`config.mk`:
```
export PLATFORM = asap7
export DESIGN_NAME = csa_accum_ctrl
export DESIGN_NICKNAME = d
export VERILOG_FILES = /design/src/rtl/csa_accum_ctrl.sv
export SDC_FILE = /design/constraint.sdc
export NUM_CORES = 1
export LEC_CHECK = 0
export BUFFER_PORTS_ARGS = -buffer_cell BUFx2_ASAP7_75t_R
export CAP_MARGIN = 20
export CORE_AREA = 1 1 9.8 14.4
export CORNER = WC
export DETAILED_ROUTE_END_ITERATION = 10
export DIE_AREA = 0 0 10.8 15.4
export SYNTH_ARGS = -nofsm -noshare
export SYNTH_HDL_FRONTEND = slang
export SYNTH_SLANG_ARGS = --single-unit
```
`constraint.sdc`:
```
# times in ps, capacitances in fF
create_clock -name clk -period 430 [get_ports clk]
set_input_delay 21.5 -clock clk [delete_from_list [all_inputs] [get_ports clk]]
set_output_delay 21.5 -clock clk [all_outputs]
set_load 2 [all_outputs]
```
`src/rtl/csa_accum_ctrl.sv`:
```
// Carry-save frame accumulator: sums up to 16 unsigned operands per frame, then ripples the carry out.
// Optional CSA_ACCUM_PERF_EN adds res_cycles, the RESOLVE duration of the last frame.
module csa_accum_ctrl #(
  parameter int unsigned N = 4
) (
  input  logic         clk,
  input  logic         rst,
  input  logic         in_valid,
  output logic         in_ready,
  input  logic [N-1:0] in_data,
  input  logic         in_last,
  output logic         out_valid,
  input  logic         out_ready,
  output logic [N+3:0] out_data,
  output logic [4:0]   out_count,
  output logic         out_trunc
`ifdef CSA_ACCUM_PERF_EN
  ,
  output logic [4:0]   res_cycles
`endif
);
  localparam int unsigned W       = N + 4;
  localparam int unsigned MAX_OPS = 16;

  typedef enum logic [1:0] {IDLE, ACCUM, RESOLVE, OUTPUT} state_t;

  state_t       state_q;
  logic [W-1:0] s_q, c_q, s_d, c_d, x;
  logic [4:0]   cnt_q, cnt_d;
  logic [W-1:0] out_data_q;
  logic [4:0]   out_count_q;
  logic         out_trunc_q;
  logic         out_valid_q;
  logic         xfer, done;
`ifdef CSA_ACCUM_PERF_EN
  logic [4:0]   res_cnt_q;
  logic [4:0]   res_cycles_q;
`endif

  assign in_ready  = (state_q == IDLE) || (state_q == ACCUM);
  assign out_valid = out_valid_q;
  assign out_data  = out_data_q;
  assign out_count = out_count_q;
  assign out_trunc = out_trunc_q;
`ifdef CSA_ACCUM_PERF_EN
  assign res_cycles = res_cycles_q;
`endif

  // s_d/c_d hold the load, the 3:2 compression or the carry-ripple step depending on state
  always_comb begin
    x     = W'(in_data);
    xfer  = in_valid && in_ready;
    s_d   = s_q;
    c_d   = c_q;
    cnt_d = cnt_q;
    if (state_q == IDLE) begin
      s_d   = x;
      c_d   = '0;
      cnt_d = 5'd1;
    end else if (state_q == ACCUM) begin
      s_d   = s_q ^ c_q ^ x;
      c_d   = ((s_q & c_q) | (s_q & x) | (c_q & x)) << 1;
      cnt_d = cnt_q + 5'd1;
    end else begin
      s_d   = s_q ^ c_q;
      c_d   = (s_q & c_q) << 1;
    end
    done = in_last || (cnt_d == 5'(MAX_OPS));
  end

  always_ff @(posedge clk) begin
    if (rst) begin
      state_q     <= IDLE;
      s_q         <= '0;
      c_q         <= '0;
      cnt_q       <= '0;
      out_valid_q <= 1'b0;
      out_data_q  <= '0;
      out_count_q <= '0;
      out_trunc_q <= 1'b0;
`ifdef CSA_ACCUM_PERF_EN
      res_cnt_q    <= '0;
      res_cycles_q <= '0;
`endif
    end else begin
      case (state_q)
        IDLE, ACCUM: begin
          if (xfer) begin
            s_q   <= s_d;
            c_q   <= c_d;
            cnt_q <= cnt_d;
            if (done) begin
              state_q     <= RESOLVE;
              out_trunc_q <= !in_last;
`ifdef CSA_ACCUM_PERF_EN
              res_cnt_q   <= '0;
`endif
            end else begin
              state_q <= ACCUM;
            end
          end
        end
        RESOLVE: begin
          if (c_q == '0) begin
            state_q     <= OUTPUT;
            out_valid_q <= 1'b1;
            out_data_q  <= s_q;
            out_count_q <= cnt_q;
`ifdef CSA_ACCUM_PERF_EN
            res_cycles_q <= res_cnt_q + 5'd1;
`endif
          end else begin
            s_q <= s_d;
            c_q <= c_d;
`ifdef CSA_ACCUM_PERF_EN
            res_cnt_q <= res_cnt_q + 5'd1;
`endif
          end
        end
        OUTPUT: begin
          if (out_ready) begin
            state_q     <= IDLE;
            out_valid_q <= 1'b0;
          end
        end
        default: state_q <= IDLE;
      endcase
    end
  end
endmodule

```
==> impl_table.tex, run 1 <==
\begin{tabular}{lr}
\hline
Metric & Value \\
\hline
\multicolumn{2}{l}{\textbf{Detailed routing}} \\
DR iter-0 viols & 25 \\
Average routed wire per standard cell & 1.56 um \\
Total wirelength of the detailed-routed design & 553 um \\
Antenna Violating Nets Remaining & 0 \\
Routed M2 length & 193 um \\
First-pass detailed-route iteration total & 4 \\
M4 wire len & 29 um \\
Detailed-route DRC error count & 0 \\
Detail Route M3 WL & 304 um \\
Vias per cell & 5.68 \\
Via total after detailed routing & 2011 \\
\multicolumn{2}{l}{\textbf{Die}} \\
Chip Width & 10.8 um \\
Floorplan Core Area & 116 um2 \\
Starting density of the core & 0.254 \\
Io pins & 25 \\
Row Count & 49 \\
Chip Height & 15.4 um \\
Die ar. & 166 um2 \\
\multicolumn{2}{l}{\textbf{Setup path}} \\
Worst path buffer plus inverter count & 1 \\
Top delay family on crit path & flip-flops \\
Worst Path Arrival & 443 ps \\
Critical Path RT & 488 ps \\
Worst Setup Path Type & reg -> reg \\
CP Launch Type & register \\
Crit Path Max Fanout & 8 \\
Stage delay of the slowest cell on the critical path & 125 ps \\
Kind of end point of the critical path & register \\
Critical Path Slowest Stage Cell & DFFHQNx1\_ASAP7\_75t\_R \\
Sequence of cells on the critical path & BUFx2 -> AND5x1 -> AO21x1 -> NAND3x1 -> AOI221x1 \\
\multicolumn{2}{l}{\textbf{Synthesis}} \\
Post-synthesis average cell area & 0.124 um2 \\
Warnings from Yosys & 1 \\
Net count after synthesis & 246 \\
Register bit count reported by yosys & 37 \\
Share of the synthesized area in the top cell type & 0.367 \\
Total standard cell area after synthesis & 29.4 um2 \\
Top cells by area, synth & DFFHQNx1\_ASAP7\_75t\_R (37\%), NAND2x1\_ASAP7\_75t\_R (8.3\%), OA211x2\_ASAP7\_75t\_R (7.9\%) \\
Most area-hungry cell type in the Yosys netlist & DFFHQNx1\_ASAP7\_75t\_R \\
Cell variety after synth & 30 \\
Async set-or-reset flop fraction in the synthesized netlist & 0 \\
Ranking of synthesized cells by instance count & DFFHQNx1\_ASAP7\_75t\_R (37), INVx1\_ASAP7\_75t\_R (29), NAND2x1\_ASAP7\_75t\_R (28) \\
Most frequent cell after synthesis & DFFHQNx1\_ASAP7\_75t\_R \\
Top flip-flop cell by instance count after synthesis & DFFHQNx1\_ASAP7\_75t\_R \\
Number of cells produced by synthesis & 237 \\
Portion of the post-synthesis area used by sequential elements & 0.367 \\
\multicolumn{2}{l}{\textbf{STA}} \\
Worst-margin pin slew & 207 ps \\
Max Clk Rate & 2600 MHz \\
Worst-case clock skew & 4.78 ps \\
RSZ-0062 raised after global routing & false \\
Slew Limit Fails & 0 \\
Final number of hold-violating endpoints & 0 \\
Post-route clock period utilization & 0.896 \\
WHS & 6.29 ps \\
Worst max-slew margin expressed relative to the limit & 0.353 \\
Setup violations, final & 0 \\
Final worst setup slack & 44.7 ps \\
Crit path time final & 385 ps \\
Setup TNS after final layout & 0 ps \\
\multicolumn{2}{l}{\textbf{Power and ir drop}} \\
Maximum vdd drop & 2.20 mV \\
Leakage Power & 406 nW \\
Clock network power share & 0.424 \\
Pwr/cell area & 6970 nW/um2 \\
Total chip power & 0.241 mW \\
Register share of total power & 0.387 \\
Switching power share of the total & 0.248 \\
Logic pwr share & 0.189 \\
Power Internal & 0.181 mW \\
Psw & 0.0596 mW \\
\multicolumn{2}{l}{\textbf{Clock tree}} \\
Num CTS Buffers & 5 \\
Deepest level of the CTS H-tree & 2 \\
Resize count post-CTS & 0 \\
Number of buffers on the longest clock path & 2 \\
Clk Tree Root Cell & BUFx4\_ASAP7\_75t\_R \\
Number of sinks driven by the clock tree & 37 \\
Clock tree from TritonCTS & built \\
Setup Buffers After CTS & 0 \\
Clock transition at the register clock pins on the worst setup and hold paths after CTS & 38 ps \\
Clk Latency, worst-skew pair & 83 ps \\
Hold bufs inserted after CTS & 5 \\
\multicolumn{2}{l}{\textbf{Layout}} \\
Register area & 10.8 um2 \\
Layout fillers & 550 \\
Layout Cell Area excl Fill & 34.5 um2 \\
Fin nets & 264 \\
Area taken by multi-input logic gates & 14.7 um2 \\
ANT cells & 0 \\
Fraction of final layout cells sized beyond drive strength 1 & 0.367 \\
Synth-to-Final Area Change & 17.5\% \\
\multicolumn{2}{l}{\textbf{Outcome}} \\
Status & completed \\
\multicolumn{2}{l}{\textbf{Place}} \\
Placed Area & 32.3 um2 \\
Final weighted congestion in routability-driven placement & 0.529 \\
Post-detail-place hpwl & 410 um \\
Number of buffers added on ports & 24 \\
Worst slack, placed & 46.8 ps \\
\multicolumn{2}{l}{\textbf{GRT}} \\
Maximum number of pins on one net before global-route repair & 23 \\
Number of global-route vias before repair & 1944 \\
Global-route wire length before repair & 902 um \\
Global routing usage summed across all routing layers & 0.0427 \\
Residual overflow from global routing & 0 \\
\multicolumn{2}{l}{\textbf{Run}} \\
Number of max-cap violations & 0 \\
\multicolumn{2}{l}{\textbf{Hold path}} \\
Worst min-delay path category & in -> reg \\
\hline
\end{tabular}
## registers in the layout, indices dropped and copies added (netlist names)
register,cells
c_q,7
out_valid,1
out_trunc,1
s_q,8
out_data,8
cnt_q,5
state_q,2
out_count,5
## layout make-up
| type | count | share of cell area |
|---|---|---|
| clock buffers | 8 | 0.0528 |
| well taps | 98 | 0.0828 |
| inverters | 30 | 0.0389 |
| multi-input cells | 140 | 0.427 |
| repair buffers | 41 | 0.0866 |
| flip-flops and latches | 37 | 0.313 |
## per-stage QoR
stage	util	cells
floorplan	-	237
global placement	0.279	340
detailed placement	0.279	340
CTS	0.298	353
global route	0.298	354
finish	0.298	354
## layer usage
layer | track usage | part of all wire | vias to the layer above
M1 | - | - | 825
M2 | 0.0805 | 0.35 | 1089
M7 | 0 | 0 | -
M5 | 0.0216 | 0.049 | 0
M4 | 0.0107 | 0.052 | 24
M6 | 0 | 0 | 0
M3 | 0.0932 | 0.55 | 73
## cells in the final DEF, fill, tap and decap left out, drive strengths merged, types with 4 or more instances in the layout
master / synthesis / routed
OR3: 12 / 12
OA21: 9 / 9
AND2: 4 / 4
AO21: 10 / 10
DFFHQN: 37 / 37
AOI21: 7 / 7
NAND2: 28 / 28
NOR2: 5 / 5
BUF: 30 / 49
AND3: 9 / 9
OAI21: 7 / 7
OA211: 20 / 20
INV: 30 / 30
AND4: 6 / 6
## cell families after synthesis
kind of cell    synth area share
simple gates               0.236
flops                      0.367
compound gates             0.235
xor+xnor                  0.0164
fa+ha+maj                 0.0134
buf+inv                    0.132
## tightest hold or removal path: cells and delay by family
kind / cells / cell delay [ps]
AOI/OAI and AO/OA: 2 / 44
buffers and inverters: 2 / 46
## final timing paths
check | startpoint | slack (ps) | cells past startpoint | endpoint
setup reg to reg | state_q[1]$_SDFFE_PP0P_ | 45 | 5 | out_trunc$_SDFFE_PP0P_
setup / recovery | state_q[1]$_SDFFE_PP0P_ | 45 | 5 | out_trunc$_SDFFE_PP0P_
hold reg to reg | out_trunc$_SDFFE_PP0P_ | 89 | 1 | out_trunc$_SDFFE_PP0P_
hold / removal | out_ready | 6 | 4 | state_q[1]$_SDFFE_PP0P_
## power groups by stage
stage,clock [mW],combinational [mW],sequential [mW]
floorplan,0,0.0423,0.0953
global placement,0,0.0447,0.0966
detailed placement,0,0.0449,0.0966
CTS,0.103,0.0457,0.0933
global route,0.105,0.0481,0.0936
finish,0.102,0.0455,0.0932
Power figures use the tool's default switching activity.
==> inputs of run 2 (changes only) <==
- CAP_MARGIN: 20 -> 15
- REMOVE_ABC_BUFFERS: not set -> 1
==> run 2 against run 1 <==
Net effect:
- hold slack better by 8.2 ps
- non-clock buffer count up 2
- global-route usage down 0.064 points
- power down 15%
- sequential power down 0.5%
==> impl_table.tex, run 2 (synthesis results as in run 1) <==
\begin{tabular}{lr}
\hline
Metric & Value \\
\hline
\multicolumn{2}{l}{\textbf{Die}} \\
Starting density of the core & 0.254 (unchanged) \\
Chip Height & 15.4 um (unchanged) \\
Chip Width & 10.8 um (unchanged) \\
Row Count & 49 (unchanged) \\
Die ar. & 166 um2 (unchanged) \\
Floorplan Core Area & 116 um2 (unchanged) \\
Io pins & 25 (unchanged) \\
\multicolumn{2}{l}{\textbf{Place}} \\
Number of buffers added on ports & 24 (unchanged) \\
Final weighted congestion in routability-driven placement & 0.531 (+0.32\%) \\
Post-detail-place hpwl & 393 um (-4.2\%) \\
\multicolumn{2}{l}{\textbf{Clock tree}} \\
Number of sinks driven by the clock tree & 37 (unchanged) \\
Clk Latency, worst-skew pair & 83 ps (about the same) \\
Number of buffers on the longest clock path & 2 (unchanged) \\
Deepest level of the CTS H-tree & 2 (unchanged) \\
Clk Tree Root Cell & BUFx4\_ASAP7\_75t\_R \\
Clock tree from TritonCTS & built \\
Setup Buffers After CTS & 0 (unchanged) \\
Resize count post-CTS & 0 (unchanged) \\
Num CTS Buffers & 5 (unchanged) \\
Clock transition at the register clock pins on the worst setup and hold paths after CTS & 37 ps (about the same) \\
\multicolumn{2}{l}{\textbf{Power and ir drop}} \\
Total chip power & 0.206 mW (-15\%) \\
Clock network power share & 0.325 (-0.099) \\
Switching power share of the total & 0.286 (+0.0378) \\
Power Internal & 0.146 mW (-19\%) \\
Leakage Power & 392 nW (-3.4\%) \\
Register share of total power & 0.451 (+0.064) \\
Maximum vdd drop & 3.05 mV (+39\%) \\
Logic pwr share & 0.224 (+0.035) \\
Psw & 0.0587 mW (-1.5\%) \\
Pwr/cell area & 6050 nW/um2 (-13\%) \\
\multicolumn{2}{l}{\textbf{Setup path}} \\
Critical Path Slowest Stage Cell & DFFHQNx1\_ASAP7\_75t\_R \\
CP Launch Type & register \\
Stage delay of the slowest cell on the critical path & 125 ps (about the same) \\
Worst Path Arrival & 481 ps (+38 ps) \\
Sequence of cells on the critical path & BUFx2 -> AND5x1 -> AO21x1 -> OAI22x1 -> AOI21x1 -> BUFx2 \\
Worst Setup Path Type & reg -> reg \\
Crit Path Max Fanout & 7 (-1) \\
Most common cell type on the critical path & BUFx2\_ASAP7\_75t\_R \\
Kind of end point of the critical path & register \\
Critical Path RT & 498 ps (+10 ps) \\
\multicolumn{2}{l}{\textbf{Detailed routing}} \\
Average routed wire per standard cell & 1.50 um (-4.0\%) \\
Detail Route M3 WL & 284 um (-6.6\%) \\
DR iter-0 viols & 60 (+140\%) \\
Total wirelength of the detailed-routed design & 534 um (-3.4\%) \\
Detailed-route DRC error count & 0 (unchanged) \\
First-pass detailed-route iteration total & 4 (unchanged) \\
Via total after detailed routing & 1980 (-1.5\%) \\
Vias per cell & 5.56 (-2.1\%) \\
Antenna Violating Nets Remaining & 0 (unchanged) \\
Routed M2 length & 196 um (+1.6\%) \\
M4 wire len & 37 um (+28\%) \\
\multicolumn{2}{l}{\textbf{STA}} \\
Worst-case clock skew & 5.63 ps (+0.846 ps) \\
Worst max-slew margin expressed relative to the limit & 0.371 (+0.0171) \\
Crit path time final & 413 ps (+27.8 ps) \\
Max Clk Rate & 2420 MHz (-6.7\%) \\
Setup violations, final & 0 (unchanged) \\
Worst-margin pin slew & 201 ps (-5.47 ps) \\
RSZ-0062 raised after global routing & false \\
WHS & 14.5 ps (+8.18 ps) \\
Post-route clock period utilization & 0.961 (+0.0647) \\
Slew Limit Fails & 0 (unchanged) \\
Final number of hold-violating endpoints & 0 (unchanged) \\
\multicolumn{2}{l}{\textbf{Layout}} \\
Fraction of final layout cells sized beyond drive strength 1 & 0.372 (+0.00491) \\
Synth-to-Final Area Change & 15.6\% \\
Most frequent cells in the layout & BUFx2\_ASAP7\_75t\_R (43), DFFHQNx1\_ASAP7\_75t\_R (37), INVx1\_ASAP7\_75t\_R (29) \\
Fin nets & 266 (+0.76\%) \\
ANT cells & 0 (unchanged) \\
Most common library cell in the layout ignoring fill and taps & BUFx2\_ASAP7\_75t\_R \\
\multicolumn{2}{l}{\textbf{Run}} \\
Number of max-cap violations & 0 (unchanged) \\
\multicolumn{2}{l}{\textbf{GRT}} \\
Global-route wire length before repair & 892 um (-1.1\%) \\
Residual overflow from global routing & 0 (unchanged) \\
Number of global-route vias before repair & 1976 (+1.6\%) \\
Maximum number of pins on one net before global-route repair & 23 (unchanged) \\
Global routing usage summed across all routing layers & 0.0421 (-0.000641) \\
\multicolumn{2}{l}{\textbf{Hold path}} \\
Worst min-delay path category & in -> reg \\
\multicolumn{2}{l}{\textbf{Outcome}} \\
Status & completed \\
\hline
\end{tabular}
run 2: cell types whose count changed in the layout (fill, tap and decap cells not counted), sizes merged:
cell	delta
INV	+2
run 2: layer usage:
layer	up-vias	track usage	part of all wire
M1	829	-	-
M2	1074	0.0798	0.37
M3	55	0.0921	0.53
M4	22	0.0170	0.069
M5	0	0.0141	0.028
M6	0	0	0
M7	-	0	0
run 2: final timing paths:
kind | cells past startpoint | slack (ps) | endpoint | from
max | 6 | 17 | state_q[1]$_SDFFE_PP0P_ | state_q[1]$_SDFFE_PP0P_
min | 4 | 14 | out_trunc$_SDFFE_PP0P_ | in_last
max reg2reg | 6 | 17 | state_q[1]$_SDFFE_PP0P_ | state_q[1]$_SDFFE_PP0P_
min reg2reg | 1 | 85 | out_trunc$_SDFFE_PP0P_ | out_trunc$_SDFFE_PP0P_
run 2: what timing repair did:
action / CTS / global route
endpoints found under the setup margin: 0 / 0
hold endpoints to repair: 7 / 1
hold buffers: 5 / 1
run 2: power by group through the flow:
stage / Sequential [mW] / Combinational, mW / Clock [mW]
3_3_place_gp: 0.0960 / 0.0453 / 0
6_report: 0.0927 / 0.0460 / 0.0668
5_1_grt: 0.0930 / 0.0488 / 0.0708
2_1_floorplan: 0.0976 / 0.0322 / 0
3_5_place_dp: 0.0960 / 0.0457 / 0
4_1_cts: 0.0927 / 0.0465 / 0.0678
run 2: worst max-delay path: cells and delay by family, from the launching register on:
kind | cells | cell delay, ps
AOI/OAI and AO/OA | 3 | 105
buffers and inverters | 2 | 98
DFF | 1 | 125
and+or+nand+nor | 1 | 70
run 2: metrics by stage:
stage,TNS [ps],cell area (um2),utilization,cells,worst slack [ps]
6_report,0,34.0,0.294,356,16.9
3_3_place_gp,0,32.4,0.280,342,47.4
5_1_grt,0,34.0,0.294,356,7.85
3_5_place_dp,0,32.4,0.280,342,46.1
4_1_cts,0,33.9,0.293,355,19.5
2_1_floorplan,-159,26.9,-,207,-35.5
run 2: cell type report:
cell class	instances	area, um2
Clock inverter	2	0.175
Sequential cell	37	10.8
Multi-Input combinational cell	140	14.7
Inverter	30	1.34
Tap cell	98	2.86
Timing Repair Buffer	43	3.13
Clock buffer	6	0.948
Fill cell	563	81.8
==> inputs of run 3 (changes only) <==
- GPL_TIMING_DRIVEN: not set -> 0
==> run 3 against run 2 <==
Net effect:
- worst setup slack got worse by 0.27 ps
- global-route usage is essentially flat
- final area shrank 0.47%
- die area did not move
- combinational power about the same
- sequential share of layout area increased by 0.24 points
- power is 0.68% higher
- hold slack got worse by 9.4 ps
- flip-flop and latch count is the same
- highest routed layer unchanged
==> impl_table.tex, run 3 (synthesis results as in run 1) <==
\begin{tabular}{lr}
\hline
Metric & Value \\
\hline
\multicolumn{2}{l}{\textbf{Setup path}} \\
Beginning of the critical path & state\_q[0]\$\_SDFFE\_PP0P\_ \\
Top delay family on crit path & flip-flops \\
Stage delay of the slowest cell on the critical path & 143 ps (+18 ps) \\
R2R cell count & 5 (-1) \\
CP Launch Type & register \\
Crit Path Max Fanout & 11 (+4) \\
Sequence of cells on the critical path & INVx2 -> AND5x1 -> AO21x1 -> OAI22x1 -> AOI21x1 \\
Number of gates on the worst path with buffers counted & 5 (-1) \\
Kind of end point of the critical path & register \\
Worst Setup Path Type & reg -> reg \\
Critical Path RT & 489 ps (-9 ps) \\
Worst path buffer plus inverter count & 1 (-1) \\
Reg2Reg Launch Point & state\_q[0]\$\_SDFFE\_PP0P\_ \\
Critical Path Slowest Stage Cell & DFFHQNx2\_ASAP7\_75t\_R \\
Worst Path Arrival & 472 ps (-9 ps) \\
\multicolumn{2}{l}{\textbf{STA}} \\
Final worst setup slack & 16.6 ps (-0.269 ps) \\
Post-route clock period utilization & 0.961 (about the same) \\
Worst max-slew margin expressed relative to the limit & 0.336 (-0.0344) \\
Final number of hold-violating endpoints & 0 (unchanged) \\
Setup violations, final & 0 (unchanged) \\
Worst-margin pin slew & 212 ps (+11.0 ps) \\
RSZ-0062 raised after global routing & false \\
Crit path time final & 413 ps (+0.269 ps) \\
Worst-case clock skew & 5.08 ps (-0.546 ps) \\
Slew Limit Fails & 0 (unchanged) \\
Max Clk Rate & 2420 MHz (about the same) \\
\multicolumn{2}{l}{\textbf{Detailed routing}} \\
Detail Route M3 WL & 281 um (-1.1\%) \\
DR iter-0 viols & 27 (-55\%) \\
Antenna Violating Nets Remaining & 0 (unchanged) \\
Via total after detailed routing & 1995 (+0.76\%) \\
Total wirelength of the detailed-routed design & 544 um (+1.9\%) \\
Average routed wire per standard cell & 1.55 um (+3.0\%) \\
Vias per cell & 5.67 (+1.9\%) \\
Detailed-route DRC error count & 0 (unchanged) \\
Routed M2 length & 209 um (+6.6\%) \\
First-pass detailed-route iteration total & 4 (unchanged) \\
M4 wire len & 36 um (-2.7\%) \\
\multicolumn{2}{l}{\textbf{GRT}} \\
Number of global-route vias before repair & 1874 (-5.2\%) \\
Global-route wire length before repair & 874 um (-2.0\%) \\
Global routing usage summed across all routing layers & 0.0418 (-0.000235) \\
Residual overflow from global routing & 0 (unchanged) \\
Maximum number of pins on one net before global-route repair & 23 (unchanged) \\
\multicolumn{2}{l}{\textbf{Run}} \\
Number of max-cap violations & 0 (unchanged) \\
\multicolumn{2}{l}{\textbf{Layout}} \\
Layout Utilization & 0.292 (-0.00139) \\
Layout Cell Area excl Fill & 33.8 um2 (-0.47\%) \\
ANT cells & 0 (unchanged) \\
Fin nets & 262 (-1.5\%) \\
Most common library cell in the layout ignoring fill and taps & BUFx2\_ASAP7\_75t\_R \\
Fraction of final layout cells sized beyond drive strength 1 & 0.374 (+0.00192) \\
Layout fillers & 559 (-0.71\%) \\
Synth-to-Final Area Change & 15.0\% \\
Most frequent cells in the layout & BUFx2\_ASAP7\_75t\_R (38), DFFHQNx1\_ASAP7\_75t\_R (35), INVx1\_ASAP7\_75t\_R (28), NAND2x1\_ASAP7\_75t\_R (28), OA211x2\_ASAP7\_75t\_R (20) \\
\multicolumn{2}{l}{\textbf{Clock tree}} \\
Clock transition at the register clock pins on the worst setup and hold paths after CTS & 36 ps (about the same) \\
Deepest level of the CTS H-tree & 2 (unchanged) \\
Number of sinks driven by the clock tree & 37 (unchanged) \\
Clk Tree Root Cell & BUFx4\_ASAP7\_75t\_R \\
Clock tree from TritonCTS & built \\
Number of buffers on the longest clock path & 2 (unchanged) \\
Clk Latency, worst-skew pair & 81 ps (-2 ps) \\
Num CTS Buffers & 5 (unchanged) \\
\multicolumn{2}{l}{\textbf{Hold path}} \\
Worst min-delay path category & in -> reg \\
Hold path start & in\_data[0] \\
Hold Path Stages & 3 (-1) \\
\multicolumn{2}{l}{\textbf{Place}} \\
Final weighted congestion in routability-driven placement & 0.506 (-4.6\%) \\
Number of buffers added on ports & 24 (unchanged) \\
Placed Area & 31.5 um2 (-2.9\%) \\
Worst slack, placed & -97.2 ps (-143 ps) \\
Post-detail-place hpwl & 371 um (-5.5\%) \\
\multicolumn{2}{l}{\textbf{Die}} \\
Chip Width & 10.8 um (unchanged) \\
Starting density of the core & 0.254 (unchanged) \\
Chip Height & 15.4 um (unchanged) \\
Floorplan Core Area & 116 um2 (unchanged) \\
Die ar. & 166 um2 (unchanged) \\
Io pins & 25 (unchanged) \\
Row Count & 49 (unchanged) \\
\multicolumn{2}{l}{\textbf{Power and ir drop}} \\
Leakage Power & 388 nW (-1.1\%) \\
Maximum vdd drop & 1.70 mV (-44\%) \\
Pwr/cell area & 6120 nW/um2 (+1.2\%) \\
\multicolumn{2}{l}{\textbf{Outcome}} \\
Status & completed \\
\hline
\end{tabular}
## run 3: path summary, 6_finish.rpt
kind                             end  slack (ps)
max reg2reg  state_q[1]$_SDFFE_PP0P_          17
min reg2reg   out_trunc$_SDFFE_PP0P_          85
min              s_q[0]$_SDFFE_PP0P_           5
max          state_q[1]$_SDFFE_PP0P_          17
## run 3: timing repair
item,CTS,global route
endpoints found under the setup margin,21,7
pin swaps,0,0
gates cloned,0,0
gates resized for setup,3,0
endpoints found under the hold margin,11,0
setup buffers,3,7
hold buffers,5,0
## run 3: power by group
part | switching, mW | leakage [nW] | total [mW] | internal [mW]
Clock | 0.0282 | 21.1 | 0.0670 | 0.0387
Combinational | 0.0233 | 269 | 0.0457 | 0.0222
Sequential | 0.00582 | 98.2 | 0.0942 | 0.0883
## run 3: layer usage
metal	GRT usage	share of wire
M7	0	0
M6	0	0
M5	0.0162	0.031
M4	0.0170	0.066
M3	0.0876	0.52
M2	0.0823	0.38
## run 3: cell type report
| class | count | area [um2] | area share |
|---|---|---|---|
| Sequential cell | 37 | 10.8 | 0.320 |
| Inverter | 30 | 1.36 | 0.0401 |
| Tap cell | 98 | 2.86 | 0.0845 |
| Clock buffer | 7 | 1.06 | 0.0315 |
| Multi-Input combinational cell | 140 | 14.7 | 0.436 |
| Timing Repair Buffer | 39 | 2.92 | 0.0862 |
| Clock inverter | 1 | 0.0729 | 0.00216 |
## run 3: worst min-delay path, cell delays in order
cell and delay (ps):
BUFx2_ASAP7_75t_R 28, AO22x1_ASAP7_75t_R 32, AND2x2_ASAP7_75t_R 27
## run 3: through the flow
step | TNS, ps | power, mW | hold WS (ps) | instances
6_report | 0 | 0.207 | 5.10 | 352
5_1_grt | 0 | 0.213 | 1.59 | 352
4_1_cts | 0 | 0.207 | 2.69 | 345
3_5_place_dp | -1095 | 0.140 | 62.2 | 329
3_3_place_gp | -1008 | 0.140 | 63.0 | 329
2_1_floorplan | -159 | 0.130 | 12.8 | 207
